--- src/rtl/interface_spi_slave.sv ---
// SPI mode-0 slave: oversampled SCK/SSEL/MOSI, BUFFER_SIZE-bit MSB-first frames, rx_data update on valid frame, watchdog.
// Define SPI_MSGID_CHECK_EN to also require the first 32 received bits to equal MSGID.
module interface_spi_slave #(
  parameter int unsigned BUFFER_SIZE = 96,
  parameter logic [31:0] MSGID       = 32'h74697277,
  parameter logic [31:0] TIMEOUT     = 32'd4800000
) (
  input  logic                   clk,
  input  logic                   rst_n,
  input  logic                   SPI_SCK,
  input  logic                   SPI_SSEL,
  input  logic                   SPI_MOSI,
  output logic                   SPI_MISO,
  output logic [BUFFER_SIZE-1:0] rx_data,
  input  logic [BUFFER_SIZE-1:0] tx_data,
  output logic                   pkg_timeout
);

  localparam int unsigned   CW       = $clog2(BUFFER_SIZE + 2);
  localparam logic [CW-1:0] CNT_FULL = CW'(BUFFER_SIZE);
  localparam logic [CW-1:0] CNT_SAT  = CW'(BUFFER_SIZE + 1);

  logic [2:0]             r_sck_sync;
  logic [2:0]             r_ssel_sync;
  logic [2:0]             r_mosi_sync;
  logic [BUFFER_SIZE-1:0] r_rx_shift;
  logic [BUFFER_SIZE-1:0] r_tx_shift;
  logic [BUFFER_SIZE-1:0] r_rx_data;
  logic [CW-1:0]          r_bit_cnt;
  logic                   r_miso;
  logic [31:0]            r_to_cnt;
  logic                   r_pkg_timeout;

  logic w_sck_rise, w_sck_fall, w_ssel_fall, w_ssel_rise, w_ssel_low, w_mosi;
  logic w_hdr_ok, w_accept;

  assign w_sck_rise  =  r_sck_sync[1]  & ~r_sck_sync[2];
  assign w_sck_fall  = ~r_sck_sync[1]  &  r_sck_sync[2];
  assign w_ssel_fall = ~r_ssel_sync[1] &  r_ssel_sync[2];
  assign w_ssel_rise =  r_ssel_sync[1] & ~r_ssel_sync[2];
  assign w_ssel_low  = ~r_ssel_sync[1];
  assign w_mosi      =  r_mosi_sync[2];

`ifdef SPI_MSGID_CHECK_EN
  assign w_hdr_ok = (r_rx_shift[BUFFER_SIZE-1 -: 32] == MSGID);
`else
  logic w_unused_msgid;
  assign w_unused_msgid = ^MSGID;
  assign w_hdr_ok       = 1'b1;
`endif

  assign w_accept = w_ssel_rise && (r_bit_cnt == CNT_FULL) && w_hdr_ok;

  // SSEL synchroniser resets to idle-high so a reset taken mid-frame sees a fresh falling edge.
  always_ff @(posedge clk or negedge rst_n) begin
    if (!rst_n) begin
      r_sck_sync  <= '0;
      r_ssel_sync <= '1;
      r_mosi_sync <= '0;
    end else begin
      r_sck_sync  <= {r_sck_sync[1:0],  SPI_SCK};
      r_ssel_sync <= {r_ssel_sync[1:0], SPI_SSEL};
      r_mosi_sync <= {r_mosi_sync[1:0], SPI_MOSI};
    end
  end

  always_ff @(posedge clk or negedge rst_n) begin
    if (!rst_n) begin
      r_rx_shift <= '0;
      r_tx_shift <= '0;
      r_bit_cnt  <= '0;
      r_miso     <= 1'b0;
      r_rx_data  <= '0;
    end else begin
      if (w_ssel_fall) begin
        r_bit_cnt  <= '0;
        r_tx_shift <= tx_data;
        r_miso     <= tx_data[BUFFER_SIZE-1];
      end else if (w_ssel_low) begin
        if (w_sck_rise) begin
          r_rx_shift <= {r_rx_shift[BUFFER_SIZE-2:0], w_mosi};
          if (r_bit_cnt != CNT_SAT)
            r_bit_cnt <= r_bit_cnt + 1'b1;
        end
        // Mode 0: the first MSB is already on the wire, so skip the fall before the first rise.
        if (w_sck_fall && (r_bit_cnt != '0)) begin
          r_tx_shift <= {r_tx_shift[BUFFER_SIZE-2:0], 1'b0};
          r_miso     <= r_tx_shift[BUFFER_SIZE-2];
        end
      end else begin
        r_miso <= 1'b0;
      end
      if (w_accept)
        r_rx_data <= r_rx_shift;
    end
  end

  always_ff @(posedge clk or negedge rst_n) begin
    if (!rst_n) begin
      r_to_cnt      <= '0;
      r_pkg_timeout <= 1'b1;
    end else if (w_accept) begin
      r_to_cnt      <= '0;
      r_pkg_timeout <= 1'b0;
    end else begin
      if (r_to_cnt != TIMEOUT)
        r_to_cnt <= r_to_cnt + 32'd1;
      if ((r_to_cnt + 32'd1) >= TIMEOUT)
        r_pkg_timeout <= 1'b1;
    end
  end

  assign SPI_MISO    = r_miso;
  assign rx_data     = r_rx_data;
  assign pkg_timeout = r_pkg_timeout;

endmodule

--- config.mk ---
export PLATFORM = asap7
export DESIGN_NAME = interface_spi_slave
export DESIGN_NICKNAME = d
export VERILOG_FILES = /design/src/rtl/interface_spi_slave.sv
export SDC_FILE = /design/constraint.sdc
export NUM_CORES = 1
export LEC_CHECK = 0
export ABC_AREA = 0
export BUFFER_PORTS_ARGS = -buffer_cell BUFx2_ASAP7_75t_R
export CAP_MARGIN = 20
export CORE_UTILIZATION = 40
export CORNER = BC
export DETAILED_ROUTE_END_ITERATION = 16
export GPL_ROUTABILITY_DRIVEN = 0
export PLACE_DENSITY = 0.62
export SYNTH_ARGS = -nofsm -noshare
export SYNTH_HDL_FRONTEND = slang
export SYNTH_SLANG_ARGS = --single-unit
--- constraint.sdc ---
# times in ps, capacitances in fF
create_clock -name clk -period 535 [get_ports clk]
set_clock_uncertainty 20 [all_clocks]
set_input_delay 0 -clock clk [delete_from_list [all_inputs] [get_ports clk]]
set_output_delay 0 -clock clk [all_outputs]
set_load 0.5 [all_outputs]
# --- Word level (Yosys, flattened, before mapping) ---
# Cells that the tools add are included.
classes:
  addsub: 2
  order_cmp: 1
  n_eq_ne: 4
  n_mux: 14
  bitwise_logic: 9
  reduce_logical: 12
ops:
  columns: ["cell", "n"]
  rows:
  - ["95-bit 2-to-1 mux", 3]
  - ["32-bit 2-to-1 mux", 2]
  - ["32-bit by 1-bit adder with 32-bit output (second input constant)", 1]
  - ["32-bit by 23-bit greater-or-equal comparator with 1-bit output (second input constant)", 1]
  - ["32-bit by 23-bit inequality test with 1-bit output (second input constant)", 1]
  - ["7-bit 2-to-1 mux", 4]
  - ["2-bit nonzero test", 5]
  - ["7-bit by 1-bit adder with 7-bit output (second input constant)", 1]
  - ["7-bit == test (second input constant)", 1]
  - ["7-bit inequality test (second input constant)", 1]
  - ["7-bit nonzero test", 1]
  - ["3-bit AND reduction", 2]
  - ["1-bit 2-to-1 mux", 5]
  - ["1-bit inverter", 5]
  - ["1-bit AND", 4]
  - ["3-bit nonzero test", 1]
  - ["1-bit logical AND", 2]
  - ["2-bit by 1-bit inequality test with 1-bit output (second input constant)", 1]
  - ["2-bit AND reduction", 1]
totals:
  reg_bits: 337
  in_bits: 101
  out_inout_bits: 98
  wordCells: 52

# --- Depth between registers and ports, before layout ---
# Gate-level depths: netlist (run 1).
depth:
  ltp_word: 6
  depth_mapped: 9
  mapped_depth_nobuf: 7

# --- Worst setup path before layout (run 1) ---
# OpenSTA, ideal clock, no wires.
synth_path:
  kind: "register -> register"
  start: "register r_to_cnt[0]"
  end: "register r_pkg_timeout (netlist: pkg_timeout)"
  arrival_time_ps: 266.3
  required_time_ps: 509.5
  slack_ps: 243.1
  stages_incl_launch_ff: 10
  path_buffers: 2
  path_cell_list: "DFFASRHQNx1 OR5x1 BUFx6f OR3x1 BUFx6f OR3x2 XOR2x2 OR4x1 OR5x1 OA31x2"
synth_via:
  elab_chain_len: 3
synth_lines:
  columns: ["item", "line", "text"]
  rows:
  - ["start: declaration", "31", "logic [31:0] r_to_cnt;"]
  - ["start signal: assignment", "107", "r_to_cnt <= r_to_cnt + 32'd1;"]
  - ["32-bit by 1-bit adder with 32-bit output", "108", "if ((r_to_cnt + 32'd1) >= TIMEOUT)"]
  - ["32-bit by 23-bit greater-or-equal comparator with 1-bit output", "108", null]
  - ["2-bit nonzero test (no source line)", null, null]
  - ["end signal: assignment", "101", "r_pkg_timeout <= 1'b1;"]
  - ["end signal: assignment", "104", "r_pkg_timeout <= 1'b0;"]
  - ["end signal: assignment", "109", "r_pkg_timeout <= 1'b1;"]
  - ["end: declaration", "32", "logic r_pkg_timeout;"]
# Every way passes these cells.
# A chain may end at the register's enable or synchronous reset.

# --- Final worst setup path (run 1) ---
layout_path:
  start: "register r_ssel_sync[2]"
  end: "register r_tx_shift[67]"
layout_via:
  elab_chain_len: 3
  elab_cells_between_ends: 5
  classes_between: "eq/ne (1); mux (1); bitwise (1); reduce/logical (2)"
layout_lines:
  columns: ["item", "line", "text"]
  rows:
  - ["start: declaration", "24", "logic [2:0] r_ssel_sync;"]
  - ["start signal: assignment", "62", "r_ssel_sync <= {r_ssel_sync[1:0], SPI_SSEL};"]
  - ["1-bit AND (*)", "39", "assign w_ssel_fall = ~r_ssel_sync[1] & r_ssel_sync[2];"]
  - ["2-bit by 1-bit inequality test with 1-bit output (no source line) or 2-bit nonzero test (tied branches)", null, null]
  - ["2-bit AND reduction (no source line)", null, null]
  - ["end signal: assignment", "77", "r_tx_shift <= tx_data;"]
  - ["end signal: assignment", "87", "r_tx_shift <= {r_tx_shift[BUFFER_SIZE-2:0], 1'b0};"]
  - ["end: declaration", "27", "logic [BUFFER_SIZE-1:0] r_tx_shift;"]
# Every way passes the cells marked *; elsewhere a longest branch is shown, timed or not.

==> results.sh, run 1 <==
export IMPL_status="complete, but fails checks"
export IMPL_violations="max-slew violations"
export IMPL_clock_path_buffers=3
export IMPL_routedWlPerCell_um=1.907
export IMPL_p_int_mw=1.562
export IMPL_syn_avg_cell_area_um2=0.1624
export IMPL_endpoint_kind="register"
export IMPL_grt_setup_unrepaired="false"
export IMPL_worstSetupPathType="register to register"
export IMPL_final_nets=2563
export IMPL_synthCells=1391
export IMPL_postSynthRegisterBits=337
export IMPL_synth_most_common_cell="DFFASRHQNx1"
export IMPL_drcViolationCount=0
export IMPL_die_area_um2=663.9
export IMPL_fill_cells=2619
export IMPL_powerDensity_nw_per_um2=7290
export IMPL_synth_commonest_cells="DFFASRHQNx1 (337), NAND2x1 (210), AOI21x1 (195), INVx1 (119), AND3x1 (117)"
export IMPL_drt_iter0_drc=472
export IMPL_vias=17510
export IMPL_regToRegSetupSlack_ps=151
export IMPL_synthToLayoutAreaGrowth_pct=35.75
export IMPL_cts_setup_buffers=0
export IMPL_hold_class="input pin to register"
export IMPL_via_per_inst=6.609
export IMPL_hold_depth=9
export IMPL_grt_max_degree=102
export IMPL_ff2ff_path_depth=10
export IMPL_core_area_um2=556.9
export IMPL_pwr_share_clk_pct=32.9
export IMPL_reg2reg_from="r_ssel_sync[2]$_DFF_PN1_"
export IMPL_hold_end="r_tx_shift[5]$_DFFE_PN0P_"
export IMPL_synth_area_leaders="DFFASRHQNx1 (57%), AOI21x1 (10%), NAND2x1 (8.1%), OA211x2 (5.1%), AND3x1 (4.5%)"
export IMPL_p_seq_share_pct=48.8
export IMPL_n_antenna_cell=0
export IMPL_synth_top_cell_by_area="DFFASRHQNx1"
export IMPL_cts_root_buf="BUFx8"
export IMPL_finalSetupViolations=0
export IMPL_yosysWarnings=1
export IMPL_path_clk_slew_ps=14
export IMPL_hold_ws_ps=1.424
export IMPL_start_kind="register"
export IMPL_multi_input_area_um2=85.53
export IMPL_cts_tree="built"
export IMPL_synth_distinct_cells=31
export IMPL_track_usage_pct=8.460
export IMPL_power_switching_mw=0.6740
export IMPL_period_share_pct=71.73
export IMPL_io_buffers=198
export IMPL_p_sw_share_pct=30.14
export IMPL_m2_length_um=1916
export IMPL_hp_start="tx_data[5]"
export IMPL_yosys_area_top_type_share_pct=56.54
export IMPL_crit_required_ps=571
export IMPL_grt_pass1_wl_um=7728
export IMPL_rows=87
export IMPL_max_slew_worst_pin_slew_ps=377.2
export IMPL_wl_m3_um=2501
export IMPL_critical_path_arrival_ps=420
export IMPL_fmax_mhz=2606
export IMPL_r2r_end="r_tx_shift[67]$_DFFE_PN0P_"
export IMPL_p_total_mw=2.236
export IMPL_tns_ps=0
export IMPL_dp_hpwl_um=2833
export IMPL_firstDrtPassIters=4
export IMPL_combPwrFrac_pct=18.3
export IMPL_peakVddDrop_mv=2.618
export IMPL_ys_flop_type="DFFASRHQNx1"
export IMPL_clock_latency_ps=69
export IMPL_final_layout_size_suffix_gt1_share_pct=44.16
export IMPL_grt_pass1_vias=15290
export IMPL_p_leak_nw=162.6
export IMPL_htreeDepth=1
export IMPL_finalHoldViolCount=0
export IMPL_max_cap_violations=0
export IMPL_overflow=0
export IMPL_fin_util_pct=55.08
export IMPL_initial_core_util_pct=40.58
export IMPL_worstPathMaxFanout=101
export IMPL_clock_sinks=337
export IMPL_period_needed_ps=383.7
export IMPL_cts_inserted_buffers=19
export IMPL_io_pins=199
export IMPL_synth_seq_area_share_pct=56.54
export IMPL_regArea_um2=127.8
export IMPL_die_height_um=25.77
export IMPL_wl_m4_um=513
export IMPL_wl_um=5052
export IMPL_drtAntennaViolNets=0
export IMPL_async_flop_share_pct=100.0
export IMPL_slew_viol_final=49
export IMPL_max_slew_margin_pct=-17.88
export IMPL_dieWidth_um=25.77
export IMPL_synth_cell_area_um2=226.0
registers in the layout, indices dropped and copies added (netlist names):
signal and cells:
SPI_MISO 1, pkg_timeout 1, r_bit_cnt 7, r_mosi_sync 3, r_rx_shift 96, r_sck_sync 3
r_ssel_sync 3, r_to_cnt 32, r_tx_shift 95, rx_data 96
critical path, stage by stage, from the launching register on:
cell and delay (ps):
DFFASRHQNx1 43, BUFx6f 23, INVx1 33, AND2x4 58, BUFx6f 48, NAND2x1 11, BUFx2 16, OA211x2 24
BUFx2 16, AOI21x1 8, BUFx2 16
what timing repair did:
| action | CTS | global route |
|---|---|---|
| setup endpoints to repair | 0 | 0 |
| hold endpoints to repair | 383 | 87 |
| hold buffers | 412 | 187 |
routing by layer:
layer	vias to the layer above	GRT usage, %	share of wire, %
M7	-	0	0
M1	6480	-	-
M4	118	1.871	10
M2	9814	21.99	38
M3	1095	16.32	50
M5	0	1.479	2.4
M6	0	0	0
cell usage in the layout, fill, tap and decap left out, types with 11 or more instances in the layout:
master / n
AND2x2: 18
OA21x2: 97
BUFx16f: 16
OA211x2: 98
AND3x1: 116
TIEHIx1: 337
NAND2x1: 209
BUFx2: 797
NOR2x1: 11
DFFASRHQNx1: 337
INVx1: 119
OR3x1: 16
AOI21x1: 195
power by group through the flow:
stage | clock, mW | combinational, mW | sequential (mW)
floorplan | 0 | 0.204 | 1.09
global placement | 0 | 0.251 | 1.11
detailed placement | 0 | 0.256 | 1.11
CTS | 0.746 | 0.363 | 1.09
global route | 0.772 | 0.429 | 1.10
finish | 0.736 | 0.409 | 1.09
worst max-delay path by stage:
stage / endpoint / from / slack [ps]
floorplan: pkg_timeout$_DFFE_PN1P_ / r_to_cnt[0]$_DFFE_PN0P_ / 243
global placement: r_tx_shift[4]$_DFFE_PN0P_ / r_ssel_sync[2]$_DFF_PN1_ / 198
detailed placement: r_tx_shift[4]$_DFFE_PN0P_ / r_ssel_sync[2]$_DFF_PN1_ / 195
CTS: r_tx_shift[4]$_DFFE_PN0P_ / r_ssel_sync[2]$_DFF_PN1_ / 152
global route: r_tx_shift[70]$_DFFE_PN0P_ / r_ssel_sync[2]$_DFF_PN1_ / 137
finish: r_tx_shift[67]$_DFFE_PN0P_ / r_ssel_sync[2]$_DFF_PN1_ / 151
through the flow:
stage                     cell area [um2]  worst slack [ps]  cells
final                               306.7             151.3   2649
after global routing                306.7             136.8   2649
after CTS                           293.1             152.1   2462
after detailed placement            255.0             194.7   2016
after global placement              255.0             197.7   2016
after floorplan                     240.7             243.1   1727
cell families (layout without fill, tap and decap cells):
kind of cell | count (synthesis) | in the layout | share of synthesized area (%)
other | 1 | 337 | 0.01936
and+or+nand+nor | 412 | 412 | 16.38
AOI/OAI and AO/OA | 408 | 408 | 20.56
xor gates and xnor gates | 12 | 12 | 0.8517
DFF | 337 | 337 | 56.54
buffers and inverters | 221 | 969 | 5.659
layout make-up:
cell class                 instances  area share, %
tie                              337          4.806
tap                              174          1.654
timing repair buffer             816          19.71
clock inverter                     4         0.1378
sequential                       337          41.65
clock buffer                      30          2.462
inverter                         119          1.697
multi-input combinational        832          27.88
(Power assumes the default switching activity.)
==> inputs of run 2 (changes only) <==
--- a/config.mk
+++ b/config.mk
@@ -12,7 +12,7 @@
 export CORNER = BC
 export DETAILED_ROUTE_END_ITERATION = 16
 export GPL_ROUTABILITY_DRIVEN = 0
-export PLACE_DENSITY = 0.62
+export PLACE_DENSITY = 0.64
 export SYNTH_ARGS = -nofsm -noshare
 export SYNTH_HDL_FRONTEND = slang
 export SYNTH_SLANG_ARGS = --single-unit
==> constraint.sdc (replaced) <==
# times in ps, capacitances in fF
create_clock -name clk -period 330 [get_ports clk]
set_clock_uncertainty 20 [all_clocks]
set_input_delay 0 -clock clk [delete_from_list [all_inputs] [get_ports clk]]
set_output_delay 0 -clock clk [all_outputs]
set_load 0.5 [all_outputs]
==> run 2 against run 1 <==
The run ends with negative setup slack unresolved. Clock power grew 58%. Die area is the same. Global-route usage grew 0.14 points. Worst setup slack lost 150 ps. Sequential share of layout area shrank 0.40 points. Sequential cell count is the same. Critical path type unchanged. Largest cell class unchanged.
==> results.sh, run 2 (synthesis results as in run 1) <==
export IMPL_grt_pass1_vias=15750
export IMPL_max_cap_violations=0
export IMPL_initial_core_util_pct=40.58
export IMPL_finalHoldViolCount=0
export IMPL_cts_tree="built"
export IMPL_r2r_end="r_tx_shift[78]$_DFFE_PN0P_"
export IMPL_clock_sinks=337
export IMPL_status="complete, but fails checks"
export IMPL_drcViolationCount=0
export IMPL_critical_path_arrival_ps=367
export IMPL_slew_viol_final=0
export IMPL_overflow=0
export IMPL_reg2reg_from="r_bit_cnt[2]$_DFFE_PN0P_"
export IMPL_io_pins=199
export IMPL_worstSetupPathType="register to register"
export IMPL_n_antenna_cell=0
export IMPL_worstPathMaxFanout=94
export IMPL_io_buffers=198
export IMPL_fin_ws_ps=-2.531
export IMPL_hold_end="r_tx_shift[6]$_DFFE_PN0P_"
export IMPL_via_per_inst=6.647
export IMPL_placedCellCount=2034
export IMPL_p_int_mw=2.487
export IMPL_drt_iter0_drc=468
export IMPL_grt_max_degree=95
export IMPL_final_cell_count_no_fill=2672
export IMPL_clock_latency_ps=70
export IMPL_tns_ps=-12.58
export IMPL_core_area_um2=556.9
export IMPL_start_kind="register"
export IMPL_ff2ff_path_depth=10
export IMPL_rows=87
export IMPL_die_area_um2=663.9
export IMPL_hold_class="input pin to register"
export IMPL_grt_setup_unrepaired="false"
export IMPL_dieWidth_um=25.77
export IMPL_max_slew_worst_pin_slew_ps=219.1
export IMPL_period_needed_ps=332.5
export IMPL_p_sw_share_pct=30.94
export IMPL_final_layout_size_suffix_gt1_share_pct=44.68
export IMPL_period_share_pct=100.8
export IMPL_p_seq_share_pct=49.1
export IMPL_synthToLayoutAreaGrowth_pct=37.05
export IMPL_endpoint_kind="register"
export IMPL_final_nets=2587
export IMPL_cts_inserted_buffers=19
export IMPL_power_switching_mw=1.114
export IMPL_vias=17760
export IMPL_dpl_worst_slack_ps=34.16
export IMPL_htreeDepth=1
export IMPL_track_usage_pct=8.598
export IMPL_path_clk_slew_ps=15
export IMPL_regToRegSetupSlack_ps=-3
export IMPL_layout_commonest_cell="BUFx2"
export IMPL_clock_path_buffers=3
export IMPL_firstDrtPassIters=6
export IMPL_dp_hpwl_um=2870
export IMPL_grt_pass1_wl_um=7897
export IMPL_cts_root_buf="BUFx8"
export IMPL_finalSetupViolations=8
export IMPL_wl_um=5271
export IMPL_pwr_share_clk_pct=32.2
export IMPL_peakVddDrop_mv=4.672
export IMPL_violations="negative setup slack"
export IMPL_hp_start="tx_data[6]"
export IMPL_fmax_mhz=3007
export IMPL_routedWlPerCell_um=1.973
export IMPL_max_slew_margin_pct=31.53
export IMPL_p_leak_nw=166.0
export IMPL_hold_depth=9
export IMPL_drtAntennaViolNets=0
export IMPL_die_height_um=25.77
export IMPL_crit_required_ps=364
export IMPL_final_cell_mix="BUFx2 (802), DFFASRHQNx1 (337), TIEHIx1 (337)"
export IMPL_powerDensity_nw_per_um2=11630
export IMPL_combPwrFrac_pct=18.7
run 2: cell types whose count changed in the layout (fill, tap and decap cells not counted):
cell | previous run | this run
BUFx3 | 10 | 17
BUFx24 | 0 | 1
BUFx12 | 3 | 1
BUFx6f | 10 | 20
INVx3 | 0 | 1
CKINVDCx8 | 0 | 1
BUFx2 | 797 | 802
BUFx8 | 10 | 9
CKINVDCx5p33 | 0 | 1
run 2: worst max path at each step:
stage	cells past startpoint	to	start	slack (ps)
6_report	10	r_tx_shift[78]$_DFFE_PN0P_	r_bit_cnt[2]$_DFFE_PN0P_	-3
5_1_grt	10	r_tx_shift[28]$_DFFE_PN0P_	r_bit_cnt[2]$_DFFE_PN0P_	5
4_1_cts	10	r_tx_shift[78]$_DFFE_PN0P_	r_bit_cnt[2]$_DFFE_PN0P_	24
3_5_place_dp	8	pkg_timeout$_DFFE_PN1P_	r_to_cnt[0]$_DFFE_PN0P_	34
3_3_place_gp	8	pkg_timeout$_DFFE_PN1P_	r_to_cnt[0]$_DFFE_PN0P_	37
2_1_floorplan	9	pkg_timeout$_DFFE_PN1P_	r_to_cnt[0]$_DFFE_PN0P_	38
run 2: stage by stage:
| stage | hold WS [ps] | cell area, um2 | total power [mW] | utilization, % |
|---|---|---|---|---|
| after floorplan | -45.79 | 240.7 | 2.093 | - |
| after global placement | -18.66 | 257.5 | 2.203 | 46.24 |
| after detailed placement | -18.75 | 257.5 | 2.212 | 46.24 |
| after CTS | -70.16 | 296.0 | 3.533 | 53.15 |
| after global routing | -0.5192 | 309.7 | 3.707 | 55.61 |
| final | 1.072 | 309.7 | 3.601 | 55.61 |
run 2: power by group through the flow:
| stage | clock (mW) | sequential (mW) | combinational (mW) |
|---|---|---|---|
| after floorplan | 0 | 1.76 | 0.330 |
| after global placement | 0 | 1.79 | 0.412 |
| after detailed placement | 0 | 1.79 | 0.418 |
| after CTS | 1.17 | 1.77 | 0.595 |
| after global routing | 1.22 | 1.78 | 0.707 |
| final | 1.16 | 1.77 | 0.674 |
run 2: what timing repair did:
action	4_1_cts	5_1_grt
hold endpoints to repair	436	96
hold buffers	417	188
setup buffers	0	0
run 2: routing by layer:
layer	wire length, um	vias to the layer above	global-route usage (%)
M3	2625	1108	16.77
M4	520	128	1.802
M2	1996	9998	22.15
M7	0	-	0
M6	0	0	0
M5	127	2	1.539
M1	-	6526	-
run 2: layout make-up:
| class | instances | area, um2 |
|---|---|---|
| tie | 337 | 14.74 |
| clock inverter | 7 | 1.137 |
| timing repair buffer | 840 | 63.41 |
| clock buffer | 26 | 6.838 |
| fill | 2524 | 247.2 |
| multi-input combinational | 832 | 85.53 |
| inverter | 119 | 5.205 |
| tap | 174 | 5.074 |
| sequential | 337 | 127.8 |
run 2: worst max-delay path, cell delays in order, from the launching register on:
cell and delay [ps]:
DFFASRHQNx1 52, AND4x1 29, AND4x1 23, OR3x1 15
AND2x2 19, NOR2x1 10, BUFx6f 23, OA211x2 57
BUFx2 16, AOI21x1 8, BUFx2 15
==> inputs of run 3 (changes only) <==
--- a/config.mk
+++ b/config.mk
@@ -12,7 +12,6 @@
 export CORNER = BC
 export DETAILED_ROUTE_END_ITERATION = 16
 export GPL_ROUTABILITY_DRIVEN = 0
-export PLACE_DENSITY = 0.64
 export SYNTH_ARGS = -nofsm -noshare
 export SYNTH_HDL_FRONTEND = slang
 export SYNTH_SLANG_ARGS = --single-unit
==> run 3 against run 2 <==
The flow now finishes without violations. Power shrank 0.65%. First-iteration DRC count shrank 15%. Clock power is essentially flat. Critical path depth is the same. Via count shrank 2.0%. Routed wire length shrank 3.7%. Hold slack lost 0.090 ps. Non-clock buffer count shrank 30. Global-route usage is essentially flat. Critical path type unchanged. Critical endpoint is now r_tx_shift[24]$_DFFE_PN0P_. Largest power group unchanged.
==> results.sh, run 3 (synthesis results as in run 1) <==
export IMPL_hold_depth=9
export IMPL_dieWidth_um=25.77
export IMPL_worst_path_largest_cell_delay_ps=53
export IMPL_peakVddDrop_mv=5.470
export IMPL_synthToLayoutAreaGrowth_pct=35.86
export IMPL_critical_path_arrival_ps=357
export IMPL_worstSetupPathType="register to register"
export IMPL_routed_top_layer="M5"
export IMPL_grt_pass1_vias=15340
export IMPL_initial_core_util_pct=40.58
export IMPL_htreeDepth=1
export IMPL_worstPathMaxFanout=94
export IMPL_final_area_um2=307.0
export IMPL_dp_hpwl_um=2874
export IMPL_max_slew_margin_pct=12.65
export IMPL_via_per_inst=6.586
export IMPL_max_cap_violations=0
export IMPL_clock_latency_ps=68
export IMPL_layout_commonest_cell="BUFx2"
export IMPL_routedWlPerCell_um=1.922
export IMPL_clock_sinks=337
export IMPL_critPathSlowestCell="OA211x2"
export IMPL_cts_inserted_buffers=19
export IMPL_wl_um=5078
export IMPL_cts_setup_buffers=0
export IMPL_finalHoldViolCount=0
export IMPL_path_cells="AND4x1, AND4x1, OR3x1, AND2x2, NOR2x1, BUFx6f, OA211x2, BUFx2, AOI21x1, BUFx2"
export IMPL_max_slew_worst_pin_slew_ps=279.5
export IMPL_io_buffers=198
export IMPL_ff2ff_path_depth=10
export IMPL_final_nets=2557
export IMPL_grt_max_degree=99
export IMPL_io_pins=199
export IMPL_n_antenna_cell=0
export IMPL_drtAntennaViolNets=0
export IMPL_cts_root_buf="BUFx8"
export IMPL_m2_length_um=2000
export IMPL_firstDrtPassIters=4
export IMPL_finalSetupViolations=0
export IMPL_fmax_mhz=3084
export IMPL_drcViolationCount=0
export IMPL_track_usage_pct=8.551
export IMPL_final_cell_mix="BUFx2 (770), DFFASRHQNx1 (337), TIEHIx1 (337)"
export IMPL_worst_path_stages=10
export IMPL_fin_ws_ps=5.769
export IMPL_path_clk_slew_ps=14
export IMPL_clock_path_buffers=3
export IMPL_final_layout_size_suffix_gt1_share_pct=44.00
export IMPL_wl_m4_um=483
export IMPL_slew_viol_final=0
export IMPL_placedCellCount=2035
export IMPL_grt_pass1_wl_um=7777
export IMPL_p_leak_nw=164.0
export IMPL_cts_tree="built"
export IMPL_start_kind="register"
export IMPL_dpl_worst_slack_ps=38.90
export IMPL_core_area_um2=556.9
export IMPL_period_needed_ps=324.2
export IMPL_wl_m3_um=2460
export IMPL_dpl_cell_area_um2=257.2
export IMPL_fill_cells=2630
export IMPL_path_buf_inv=3
export IMPL_powerDensity_nw_per_um2=11650
export IMPL_overflow=0
export IMPL_die_height_um=25.77
export IMPL_die_area_um2=663.9
export IMPL_hold_class="input pin to register"
export IMPL_rows=87
export IMPL_endpoint_kind="register"
export IMPL_period_share_pct=98.25
export IMPL_final_cell_count_no_fill=2642
export IMPL_path_delay_family="simple AND/OR/NAND/NOR gates"
export IMPL_status="complete, no violations"
export IMPL_vias=17400
export IMPL_drt_iter0_drc=398
export IMPL_crit_required_ps=362
run 3: per-stage QoR:
step | hold slack, ps | TNS [ps] | power (mW) | utilization, %
after CTS | -70.58 | 0 | 3.533 | 53.08
after global routing | -1.889 | -90.16 | 3.691 | 55.13
final | 0.9820 | 0 | 3.578 | 55.13
after detailed placement | -18.85 | 0 | 2.211 | 46.19
after floorplan | -45.79 | 0 | 2.093 | -
after global placement | -18.76 | 0 | 2.203 | 46.19
run 3: layout make-up:
| cell class | instances | area (um2) | area share, % |
|---|---|---|---|
| inverter | 119 | 5.205 | 1.695 |
| multi-input combinational | 832 | 85.53 | 27.86 |
| timing repair buffer | 810 | 60.89 | 19.83 |
| clock buffer | 25 | 6.940 | 2.261 |
| tap | 174 | 5.074 | 1.653 |
| tie | 337 | 14.74 | 4.801 |
| sequential | 337 | 127.8 | 41.61 |
| clock inverter | 8 | 0.8748 | 0.2850 |
run 3: per-layer routing:
layer  vias to the layer above  global-route usage [%]
M1                        6466                       -
M2                        9785                   22.38
M3                        1035                   16.35
M4                         113                   2.039
M5                           0                   1.353
M6                           0                       0
M7                           -                       0
run 3: worst paths after layout:
| path | endpoint | start | slack [ps] |
|---|---|---|---|
| worst max-delay path | r_tx_shift[24]$_DFFE_PN0P_ | r_bit_cnt[2]$_DFFE_PN0P_ | 6 |
| worst min-delay path | r_tx_shift[32]$_DFFE_PN0P_ | tx_data[32] | 1 |
| worst max register to register | r_tx_shift[24]$_DFFE_PN0P_ | r_bit_cnt[2]$_DFFE_PN0P_ | 6 |
| worst min register to register | r_sck_sync[1]$_DFF_PN0_ | r_sck_sync[0]$_DFF_PN0_ | 12 |
| max in group asynchronous | r_ssel_sync[1]$_DFF_PN1_ | rst_n | 139 |
| min in group asynchronous | rx_data[15]$_DFFE_PN0P_ | rst_n | 12 |
run 3: worst min-delay path, delay by kind of cell:
family | cells | cell delay (ps)
buffers and inverters | 6 | 73
AOI/OAI and AO/OA | 2 | 21
and+or+nand+nor | 1 | 7
run 3: timing repair:
item                                   CTS  global route
endpoints found under the hold margin  316            72
setup endpoints to repair                0            35
hold buffers                           417           157
run 3: power by group:
group | leakage, nW | internal, mW | switching [mW]
combinational | 118 | 0.360 | 0.298
sequential | 38.5 | 1.52 | 0.241
clock | 7.38 | 0.607 | 0.547
total | 164 | 2.49 | 1.09
